[config.mk]
export PLATFORM = asap7
export DESIGN_NAME = mem_port_arbiter
export DESIGN_NICKNAME = d
export VERILOG_FILES = /design/src/rtl/mem_port_arbiter.sv
export SDC_FILE = /design/constraint.sdc
export NUM_CORES = 1
export LEC_CHECK = 0
export BUFFER_PORTS_ARGS = -buffer_cell BUFx2_ASAP7_75t_R
export CORE_MARGIN = 1.2
export CORE_UTILIZATION = 45
export CORNER = TC
export CTS_BUF_LIST = BUFx4_ASAP7_75t_R BUFx8_ASAP7_75t_R
export CTS_CLUSTER_DIAMETER = 20
export DETAILED_ROUTE_END_ITERATION = 6
export PLACE_DENSITY = 0.87
export SETUP_SLACK_MARGIN = 5.0
export SLEW_MARGIN = 20
export SYNTH_ARGS = -nofsm -noshare
export SYNTH_HDL_FRONTEND = slang
export SYNTH_SLANG_ARGS = --single-unit
[constraint.sdc]
# times in ps, capacitances in fF
create_clock -name clk -period 300 [get_ports clk]
set_input_delay 60 -clock clk [delete_from_list [all_inputs] [get_ports clk]]
set_output_delay 60 -clock clk [all_outputs]
set_load 3 [all_outputs]
[src/rtl/mem_port_arbiter.sv]
// rtl/mem_port_arbiter.sv - shares one single-ported memory between a data port (D) and a fetch port (I)
// D has fixed priority; I is forced through after STARVE_LIMIT consecutive losses.
module mem_port_arbiter #(
  parameter int ADDR_W       = 32,
  parameter int DATA_W       = 32,
  parameter int MEM_LAT      = 1,
  parameter int STARVE_LIMIT = 3
) (
  input  logic              clk,
  input  logic              rst,
  input  logic              d_req,
  input  logic              d_we,
  input  logic [ADDR_W-1:0] d_addr,
  input  logic [DATA_W-1:0] d_wdata,
  output logic              d_gnt,
  output logic              d_rvalid,
  input  logic              i_req,
  input  logic [ADDR_W-1:0] i_addr,
  output logic              i_gnt,
  output logic              i_rvalid,
  output logic [DATA_W-1:0] rdata,
  output logic              sel,
  output logic              mem_en,
  output logic              mem_we,
  output logic [ADDR_W-1:0] mem_addr,
  output logic [DATA_W-1:0] mem_wdata,
  input  logic [DATA_W-1:0] mem_rdata
);

  typedef enum logic [1:0] {IDLE, ISSUE, WAIT, DONE} state_t;

  state_t     state;
  logic [3:0] starve_cnt;
  logic [3:0] lat_cnt;
  logic       i_wins;

  assign i_wins = i_req && (!d_req || (starve_cnt == 4'(STARVE_LIMIT)));

  // The registered mem_* fields double as the latched request of the current owner.
  always_ff @(posedge clk) begin
    if (!rst) begin
      state      <= IDLE;
      sel        <= 1'b0;
      starve_cnt <= 4'd0;
      lat_cnt    <= 4'd0;
      d_gnt      <= 1'b0;
      i_gnt      <= 1'b0;
      d_rvalid   <= 1'b0;
      i_rvalid   <= 1'b0;
      rdata      <= '0;
      mem_en     <= 1'b0;
      mem_we     <= 1'b0;
      mem_addr   <= '0;
      mem_wdata  <= '0;
    end else begin
      d_gnt     <= 1'b0;
      i_gnt     <= 1'b0;
      d_rvalid  <= 1'b0;
      i_rvalid  <= 1'b0;
      mem_en    <= 1'b0;
      mem_we    <= 1'b0;
      mem_addr  <= '0;
      mem_wdata <= '0;
      case (state)
        IDLE: begin
          if (d_req || i_req) begin
            state  <= ISSUE;
            sel    <= i_wins;
            mem_en <= 1'b1;
            d_gnt  <= !i_wins;
            i_gnt  <= i_wins;
            if (i_wins) begin
              mem_addr   <= i_addr;
              starve_cnt <= 4'd0;
            end else begin
              mem_we    <= d_we;
              mem_addr  <= d_addr;
              mem_wdata <= d_wdata;
              if (i_req && (starve_cnt != 4'(STARVE_LIMIT)))
                starve_cnt <= starve_cnt + 4'd1;
            end
          end
        end
        ISSUE: begin
          if (mem_we) begin
            state <= IDLE;
          end else begin
            state   <= WAIT;
            lat_cnt <= 4'(MEM_LAT);
          end
        end
        WAIT: begin
          if (lat_cnt == 4'd1) begin
            rdata    <= mem_rdata;
            state    <= DONE;
            d_rvalid <= !sel;
            i_rvalid <= sel;
          end else begin
            lat_cnt <= lat_cnt - 4'd1;
          end
        end
        DONE: state <= IDLE;
        default: state <= IDLE;
      endcase
    end
  end

endmodule
==> results.json, run 1 <==
{
  "cts_tree": "built",
  "cp.required_ps": 361,
  "critical_path_class": "reg -> reg",
  "slew_viol_final": 0,
  "hold_start": "i_addr[19]",
  "stdcell_area_um2": 85.6,
  "arrival_ps": 336,
  "n_fill_cell": 574,
  "wl_m4_um": 161,
  "clk_latency_ps": 75,
  "dp_hpwl_mm": 1.15,
  "crit_path_max_fanout": 36,
  "num_vias": 4845,
  "multi_input_area_um2": 18.9,
  "maxSlewHeadroom_pct": 62.7,
  "grt_max_degree": 42,
  "yosys_most_used_dff": "DFFHQNx1",
  "ys_warn_count": 1,
  "post-route-util_pct": 68.2,
  "p_per_area_nw_per_um2": 12500,
  "avgSynthCellArea_um2": 0.140,
  "synthesis.area_um2": 58.6,
  "p_leak_nw": 84.0,
  "cts_buffers": 17,
  "place_area_um2": 77.1,
  "place_congestion": 0.556,
  "ir_drop_v": 0.00472,
  "finalClockSkew_ps": 3.91,
  "postCtsSetupBuffers": 0,
  "outcome": "complete, no violations",
  "wl_m2_um": 493,
  "die_w_um": 13.8,
  "drv_cap": 0,
  "hp-class": "in -> reg",
  "hold_path_end": "mem_addr[19]",
  "fin_setup_tns_ps": 0,
  "reg2reg_depth": 5,
  "wl_per_cell_um": 1.90,
  "syn_nets": 550,
  "clockRootBuffer": "BUFx4",
  "grt_setup_unrepaired": "false",
  "synthDistinctLibCells": 29,
  "synthToLayoutAreaGrowth_pct": 46.2,
  "remaining_drc_errors": 0,
  "io_pins": 236,
  "post-route-period-util_pct": 91.7,
  "via_per_inst": 5.94,
  "antenna_left": 0,
  "first_iter_violations": 97,
  "cp-start-kind": "flop",
  "io_buffers": 235,
  "ys_seq_elements": 113,
  "syn_inst": 417,
  "hold_viol_final": 0,
  "routed_wl_mm": 1.55,
  "setup_viol": 0,
  "clock-sinks": 113,
  "drive_above_1_share_pct": 62.4,
  "timing.rr.start": "starve_cnt[0]",
  "worst_slack_ps": 24.8,
  "grt_overflow_total": 0,
  "r2r-end": "mem_addr[10]",
  "tightest_slew_ps": 119,
  "die_y_um": 13.8,
  "start_util_pct": 46.7,
  "cp-end-kind": "flop",
  "ff_latch_area_um2": 33.0,
  "grt_pass1_wl_mm": 2.14,
  "placementRows": 41,
  "core_um2": 126,
  "nets": 854,
  "clock_path_buffers": 2,
  "fmaxAchievable_mhz": 3630,
  "wl_m3_um": 716,
  "grtUsageTotal_pct": 8.91,
  "drt_pass1_iterations": 3,
  "clk_pin_slew_ps": 14,
  "finalCriticalPeriod_ps": 275,
  "ys_async_sr_fraction_pct": 0,
  "diodes": 0,
  "htree_levels": 4,
  "fp.dieArea_um2": 191,
  "dpl_worst_slack_ps": 31.0,
  "yosysSeqAreaShare_pct": 56.2,
  "grt_pass1_vias": 4403,
  "whs_path_depth": 2,
  "ff2ff_setup_slack_ps": 25
}
## worst max-delay path by stage
stage | from | endpoint | slack [ps]
5_1_grt | starve_cnt[0] | mem_addr[10] | 20
2_1_floorplan | starve_cnt[0] | mem_addr[26] | 59
3_3_place_gp | starve_cnt[0] | mem_addr[25] | 40
4_1_cts | starve_cnt[0] | mem_addr[13] | 33
6_report | starve_cnt[0] | mem_addr[10] | 25
3_5_place_dp | starve_cnt[0] | mem_addr[13] | 31
## power by group
part | switching (W) | leakage (nW) | internal, W
Sequential | 0.0000115 | 25.1 | 0.000491
Clock | 0.000173 | 5.21 | 0.000220
Combinational | 0.0000822 | 53.7 | 0.0000901
## synth_stat cells, types with 2 or more instances
cell,n,area (um^2)
OAI21x1,2,0.233
BUFx2,11,0.802
BUFx3,3,0.262
NOR3x1,2,0.321
OA211x2,34,3.97
INVx1,109,4.77
OA21x2,5,0.510
AND2x4,8,1.17
AND4x1,2,0.204
OR2x2,34,2.97
AND3x1,7,0.612
AO22x2,6,0.875
AO22x1,26,3.41
NAND2x1,3,0.262
OR3x1,4,0.350
XOR2x2,2,0.321
DFFHQNx1,113,33.0
AND2x2,30,2.62
BUFx6f,5,0.729
AO21x1,2,0.175
## sequential cells by signal, summed over array words and instances, names as in the netlist
| name | count |
|---|---|
| mem_addr | 32 |
| mem_wdata | 32 |
| rdata | 32 |
| lat_cnt | 4 |
| starve_cnt | 4 |
| state | 2 |
| d_gnt | 1 |
| d_rvalid | 1 |
| i_gnt | 1 |
| i_rvalid | 1 |
| mem_en | 1 |
| mem_we | 1 |
| sel | 1 |
## through the flow
step,total power [W],cells,hold slack (ps)
floorplan,0.000610,417,53.0
global placement,0.000671,723,54.6
detailed placement,0.000674,723,54.2
CTS,0.00106,755,0.614
global route,0.00110,816,-0.784
finish,0.00107,816,5.60
## worst max-delay path, stage by stage, from the launching register on
cell	delay, ps
DFFHQNx1	62
OR2x2	34
OR3x1	19
AND5x1	47
BUFx3	43
AO22x1	40
## per-layer routing
layer | track usage, % | up-vias
M2 | 16.6 | 2377
M7 | 0 | -
M6 | 0 | 2
M4 | 4.23 | 172
M5 | 8.60 | 4
M3 | 15.5 | 380
M1 | - | 1910
## layout make-up
class                      instances  share of cell area, %
clock buffer                      20                   3.83
clock inverter                    12                  0.936
inverter                         110                   5.64
multi-input combinational        174                   22.1
sequential                       113                   38.5
tap                               82                   2.79
timing repair buffer             305                   26.3
## kinds of logic (layout without fill, tap and decap cells)
logic type / count (synthesis) / count (layout) / synth area share, %
flip-flops: 113 / 113 / 56.2
AO/OA/AOI/OAI: 77 / 77 / 16.2
XOR/XNOR: 2 / 2 / 0.548
AND/OR/NAND/NOR: 95 / 95 / 15.6
buffers and inverters: 130 / 447 / 11.5
## layout by cell type (no fill, tap or decap), drive strengths merged
master / count
BUF: 325
INV: 122
DFFHQN: 113
AND2: 38
OR2: 34
OA211: 34
AO22: 32
AND3: 7
OA21: 5
OR3: 4
NAND2: 3
AND4: 2
AO21: 2
OAI21: 2
XOR2: 2
NOR3: 2
AND5: 1
OR5: 1
NAND3: 1
AOI21: 1
NOR2: 1
OR4: 1
AOI211: 1
## what timing repair did
item | 4_1_cts | 5_1_grt
endpoints found under the hold margin | 0 | 60
endpoints found under the setup margin | 0 | 0
gates resized for setup | 0 | 0
hold buffers | 0 | 61
(Power assumes the default switching activity.)
==> inputs of run 2 (changes only) <==
--- a/config.mk
+++ b/config.mk
@@ -7,12 +7,12 @@
 export LEC_CHECK = 0
 export BUFFER_PORTS_ARGS = -buffer_cell BUFx2_ASAP7_75t_R
 export CORE_MARGIN = 1.2
-export CORE_UTILIZATION = 45
+export CORE_UTILIZATION = 48
 export CORNER = TC
 export CTS_BUF_LIST = BUFx4_ASAP7_75t_R BUFx8_ASAP7_75t_R
 export CTS_CLUSTER_DIAMETER = 20
 export DETAILED_ROUTE_END_ITERATION = 6
-export PLACE_DENSITY = 0.87
+export PLACE_DENSITY = 0.91
 export SETUP_SLACK_MARGIN = 5.0
 export SLEW_MARGIN = 20
 export SYNTH_ARGS = -nofsm -noshare
==> run 2 against run 1 <==
  * Flip-flop and latch count unchanged
  * Final area increased by 0.72%
  * Non-clock buffer count increased by 4
  * First-iteration DRC count decreased by 21%
  * Register-to-register slack got worse by 8 ps
  * Sequential power about the same
  * Worst hold slack got worse by 0.39 ps
  * Setup slack got worse by 8.0 ps
  * Fmax decreased by 2.8%
  * Sequential share of layout area decreased by 0.27 points
  * Global-route usage increased by 0.40 points
  * Routed wire length increased by 2.9%
  * Critical path type unchanged
  * Critical endpoint is now mem_addr[19]
  * Largest power group unchanged
==> results.json, run 2 (same netlist as run 1, synthesis figures left out) <==
{
  "outcome": "complete, no violations",
  "setup_viol": 0,
  "die_w_um": 13.4,
  "clk_latency_ps": 75,
  "drv_cap": 0,
  "htree_levels": 4,
  "reg_top3": "mem_addr x32, mem_wdata x32, rdata x32",
  "die_y_um": 13.4,
  "cts_buffers": 17,
  "clockRootBuffer": "BUFx4",
  "n_fill_cell": 467,
  "dp_hpwl_mm": 1.13,
  "drt_pass1_iterations": 3,
  "num_vias": 4866,
  "fp.dieArea_um2": 181,
  "remaining_drc_errors": 0,
  "maxSlewHeadroom_pct": 62.2,
  "cp-end-kind": "flop",
  "clock_path_buffers": 2,
  "hp-class": "in -> reg",
  "place_congestion": 0.541,
  "core_um2": 118,
  "fin_setup_tns_ps": 0,
  "wl_per_cell_um": 1.95,
  "finalCriticalPeriod_ps": 283,
  "fmaxAchievable_mhz": 3530,
  "start_util_pct": 49.5,
  "grt_pass1_wl_mm": 2.12,
  "routed_wl_mm": 1.60,
  "via_per_inst": 5.95,
  "ff2ff_setup_slack_ps": 17,
  "post-route-period-util_pct": 94.4,
  "nets": 858,
  "io_buffers": 235,
  "multi_input_area_um2": 18.9,
  "ff_latch_area_um2": 33.0,
  "power_w": 0.00109,
  "clk_pin_slew_ps": 15,
  "hold_slack_ps": 5.21,
  "synthToLayoutAreaGrowth_pct": 47.2,
  "hold_viol_final": 0,
  "p_per_area_nw_per_um2": 12600,
  "slew_viol_final": 0,
  "worst_slack_ps": 16.8,
  "grt_setup_unrepaired": "false",
  "arrival_ps": 346,
  "antenna_left": 0,
  "finalClockSkew_ps": 3.96,
  "crit_path_max_fanout": 63,
  "placementRows": 40,
  "drive_above_1_share_pct": 62.6,
  "cts_tree": "built",
  "first_iter_violations": 77,
  "grt_pass1_vias": 4531,
  "p_leak_nw": 85.0,
  "grt_overflow_total": 0,
  "clock-sinks": 113,
  "dpl_worst_slack_ps": 33.5,
  "mostFrequentLayoutCells": "BUFx2, DFFHQNx1, INVx1",
  "cp.required_ps": 363,
  "layout_commonest_cell": "BUFx2",
  "io_pins": 236,
  "diodes": 0,
  "critical_path_class": "reg -> reg",
  "tightest_slew_ps": 121,
  "ir_drop_v": 0.00962,
  "cp-start-kind": "flop",
  "grt_max_degree": 64,
  "grtUsageTotal_pct": 9.31
}
-- run 2: cell types whose count changed in the layout (fill, tap and decap cells not counted), moves of 2 or more --
cell,change
BUFx2,+7
BUFx3,-2
BUFx6f,-2
BUFx8,+2
INVx2,-2
-- run 2: path summary, 6_finish.rpt --
| path | start | end | cells past startpoint |
|---|---|---|---|
| setup / recovery | starve_cnt[0] | mem_addr[19] | 6 |
| hold / removal | i_addr[9] | mem_addr[9] | 2 |
| setup reg to reg | starve_cnt[0] | mem_addr[19] | 6 |
| hold reg to reg | sel | d_rvalid | 1 |
-- run 2: area by class of cell --
| type | count | share of cell area (%) |
|---|---|---|
| Tap cell | 80 | 2.70 |
| Inverter | 110 | 5.60 |
| Timing Repair Buffer | 309 | 26.6 |
| Clock buffer | 21 | 4.09 |
| Multi-Input combinational cell | 174 | 21.9 |
| Sequential cell | 113 | 38.2 |
| Clock inverter | 11 | 0.862 |
-- run 2: power by group --
group          switching (W)  internal (W)
registers          0.0000118      0.000491
logic              0.0000830     0.0000928
clock network       0.000175      0.000236
-- run 2: critical path, stage by stage (launching register included) --
cell      delay (ps)
DFFHQNx1          63
OR2x2             34
OR3x1             19
AND5x1            55
BUFx24            41
AO22x1            32
BUFx2             18
-- run 2: layer usage --
metal / up-vias / track usage [%] / wire length (um) / part of all wire, %
M2: 2381 / 17.7 / 493 / 31
M1: 1918 / - / - / -
M5: 0 / 6.92 / 170 / 11
M6: 0 / 0 / 0 / 0
M4: 174 / 4.37 / 179 / 11
M7: - / 0 / 0 / 0
M3: 393 / 17.3 / 754 / 47
-- run 2: stage by stage --
stage / instance area (um^2) / instances / utilization [%]
after floorplan: 58.6 / 417 / -
after detailed placement: 77.0 / 718 / 65.0
final: 86.2 / 818 / 72.8
after CTS: 81.3 / 750 / 68.7
after global routing: 86.2 / 818 / 72.8
after global placement: 77.0 / 718 / 65.0
-- run 2: what timing repair did --
| action | CTS | global route |
|---|---|---|
| setup buffers | 0 | 0 |
| endpoints found under the setup margin | 0 | 0 |
| hold endpoints to repair | 0 | 62 |
| hold buffers | 0 | 68 |
| resized for setup | 0 | 0 |
==> inputs of run 3 (changes only) <==
--- a/config.mk
+++ b/config.mk
@@ -5,9 +5,10 @@
 export SDC_FILE = /design/constraint.sdc
 export NUM_CORES = 1
 export LEC_CHECK = 0
+export ABC_AREA = 1
 export BUFFER_PORTS_ARGS = -buffer_cell BUFx2_ASAP7_75t_R
 export CORE_MARGIN = 1.2
-export CORE_UTILIZATION = 48
+export CORE_UTILIZATION = 51
 export CORNER = TC
 export CTS_BUF_LIST = BUFx4_ASAP7_75t_R BUFx8_ASAP7_75t_R
 export CTS_CLUSTER_DIAMETER = 20
==> run 3 against run 2 <==
  * Routed wire length rose by 9.7%
  * Synthesized cell count rose by 33%
  * Highest routed layer unchanged
  * Critical path type unchanged
  * Largest cell class unchanged
  * Clock power rose by 5.6%
  * Setup slack got worse by 1.3 ps
  * Critical endpoint is now mem_addr[27]
==> results.json, run 3 <==
{
  "outcome": "complete, no violations",
  "num_vias": 5665,
  "synth_top_area_share_pct": 43.7,
  "drt_pass1_iterations": 4,
  "first_iter_violations": 130,
  "dpl_worst_slack_ps": 20.6,
  "synthTopCellsByArea": "DFFHQNx1, OAI21x1, NAND3x1",
  "cp-end-kind": "flop",
  "post-route-period-util_pct": 94.8,
  "placementRows": 44,
  "io_buffers": 235,
  "syn_nets": 688,
  "ys_async_sr_fraction_pct": 0,
  "synthesis.area_um2": 75.3,
  "htree_levels": 4,
  "critical_path_class": "reg -> reg",
  "yosysSeqAreaShare_pct": 43.7,
  "ys_warn_count": 1,
  "postCtsSetupBuffers": 0,
  "wl_m3_um": 775,
  "drv_cap": 0,
  "synthToLayoutAreaGrowth_pct": 34.9,
  "clock_path_buffers": 2,
  "dp.cells": 854,
  "whs_path_depth": 3,
  "remaining_drc_errors": 0,
  "mostFrequentLayoutCells": "BUFx2, INVx1, DFFHQNx1",
  "reg2reg_depth": 5,
  "maxSlewHeadroom_pct": 57.9,
  "synthDistinctLibCells": 26,
  "yosysMostFrequentCell": "INVx1",
  "wl_m2_um": 572,
  "place_area_um2": 92.3,
  "via_per_inst": 5.96,
  "grt_setup_unrepaired": "false",
  "cts_buffers": 17,
  "slew_viol_final": 0,
  "fp.dieArea_um2": 212,
  "grt_pass1_wl_mm": 2.74,
  "dp_hpwl_mm": 1.22,
  "start_util_pct": 52.4,
  "routed_wl_mm": 1.75,
  "finalNonFillerCells": 951,
  "p_leak_nw": 89.9,
  "clockRootBuffer": "BUFx4",
  "synth_top_cell_by_area": "DFFHQNx1",
  "cp.required_ps": 359,
  "place_congestion": 0.555,
  "yosys_most_used_dff": "DFFHQNx1",
  "arrival_ps": 343,
  "grt_pass1_vias": 5679,
  "fin_setup_tns_ps": 0,
  "core_um2": 144,
  "worst_slack_ps": 15.5,
  "die_y_um": 14.6,
  "die_w_um": 14.6,
  "ys_top_cells_by_count": "INVx1, DFFHQNx1, OAI21x1",
  "wl_per_cell_um": 1.84,
  "ys_seq_elements": 113,
  "finalClockSkew_ps": 4.39,
  "stdcell_area_um2": 102,
  "hold_start": "mem_rdata[20]",
  "io_pins": 236,
  "layout_commonest_cell": "BUFx2",
  "timing.rr.start": "state[1]",
  "wl_m4_um": 277,
  "grt_overflow_total": 0,
  "drive_above_1_share_pct": 48.3,
  "hold_viol_final": 0,
  "p_per_area_nw_per_um2": 11600,
  "power_w": 0.00118,
  "diodes": 0,
  "crit_path_max_fanout": 32,
  "clock-sinks": 113,
  "hp-class": "in -> reg",
  "clk_pin_slew_ps": 16,
  "avgSynthCellArea_um2": 0.136,
  "antenna_left": 0,
  "crit_path_start": "state[1]",
  "syn_inst": 555,
  "grt_max_degree": 39,
  "tightest_slew_ps": 135,
  "nets": 983,
  "reg_top3": "mem_addr x32, mem_wdata x32, rdata x32",
  "fmaxAchievable_mhz": 3520,
  "grtUsageTotal_pct": 10.3,
  "setup_viol": 0,
  "cp-start-kind": "flop",
  "clk_latency_ps": 77,
  "cts_tree": "built",
  "ir_drop_v": 0.00455,
  "finalCriticalPeriod_ps": 284,
  "cts_resized": 0
}
[run 3: cell types whose count changed after synthesis, sizes merged, moves of 15 or more]
cell | before | now
AND3 | 7 | 33
AO22 | 32 | 0
OA211 | 34 | 0
NOR2 | 1 | 46
OAI21 | 2 | 71
NAND3 | 1 | 38
OR2 | 34 | 1
BUF | 20 | 35
AOI21 | 1 | 41
[run 3: worst max-delay path, stage by stage, from the launching register on]
cell,delay (ps)
DFFHQNx1,79
NAND2x1,21
OR2x2,34
NOR2x2,40
INVx5,47
AOI21x1,26
[run 3: routing by layer]
layer  track usage, %  share of wire (%)
M2               19.4                 33
M3               18.8                 44
M4               7.74                 16
M5               4.92                7.2
M6                  0                  0
M7                  0                  0
[run 3: area by class of cell]
type                       instances  area (um^2)
sequential                       113         33.0
clock buffer                      19         3.18
multi-input combinational        287         32.9
inverter                         120         5.37
fill                             626         42.0
timing repair buffer             311         23.2
tap                               88         2.57
clock inverter                    13         1.49
[run 3: metrics by stage]
stage                     util [%]  hold WS, ps
after floorplan                  -         54.6
after global placement        64.2         58.3
after detailed placement      64.2         58.6
after CTS                     70.5        0.119
after global routing          70.7        0.769
final                         70.7         4.88
[run 3: kinds of logic (layout without fill, tap and decap cells)]
| logic type | after synthesis | after routing | share of synthesized area (%) |
|---|---|---|---|
| simple gates | 169 | 169 | 25.4 |
| buf+inv | 155 | 463 | 12.6 |
| compound gates | 116 | 116 | 17.8 |
| flops | 113 | 113 | 43.7 |
| xor+xnor | 2 | 2 | 0.426 |
[run 3: what timing repair did]
action / CTS / global route
hold buffers: 61 / 4
setup endpoints to repair: 0 / 0
endpoints found under the hold margin: 61 / 4
[run 3: power breakdown]
part,total (W),internal [W],switching [W]
logic,0.000240,0.000102,0.000138
clock network,0.000434,0.000227,0.000208
registers,0.000501,0.000488,0.0000132
total,0.00118,0.000817,0.000358
[run 3: final timing paths]
kind	slack, ps	to
setup / recovery	16	mem_addr[27]
hold / removal	5	rdata[20]
setup reg to reg	16	mem_addr[27]
hold reg to reg	57	d_rvalid
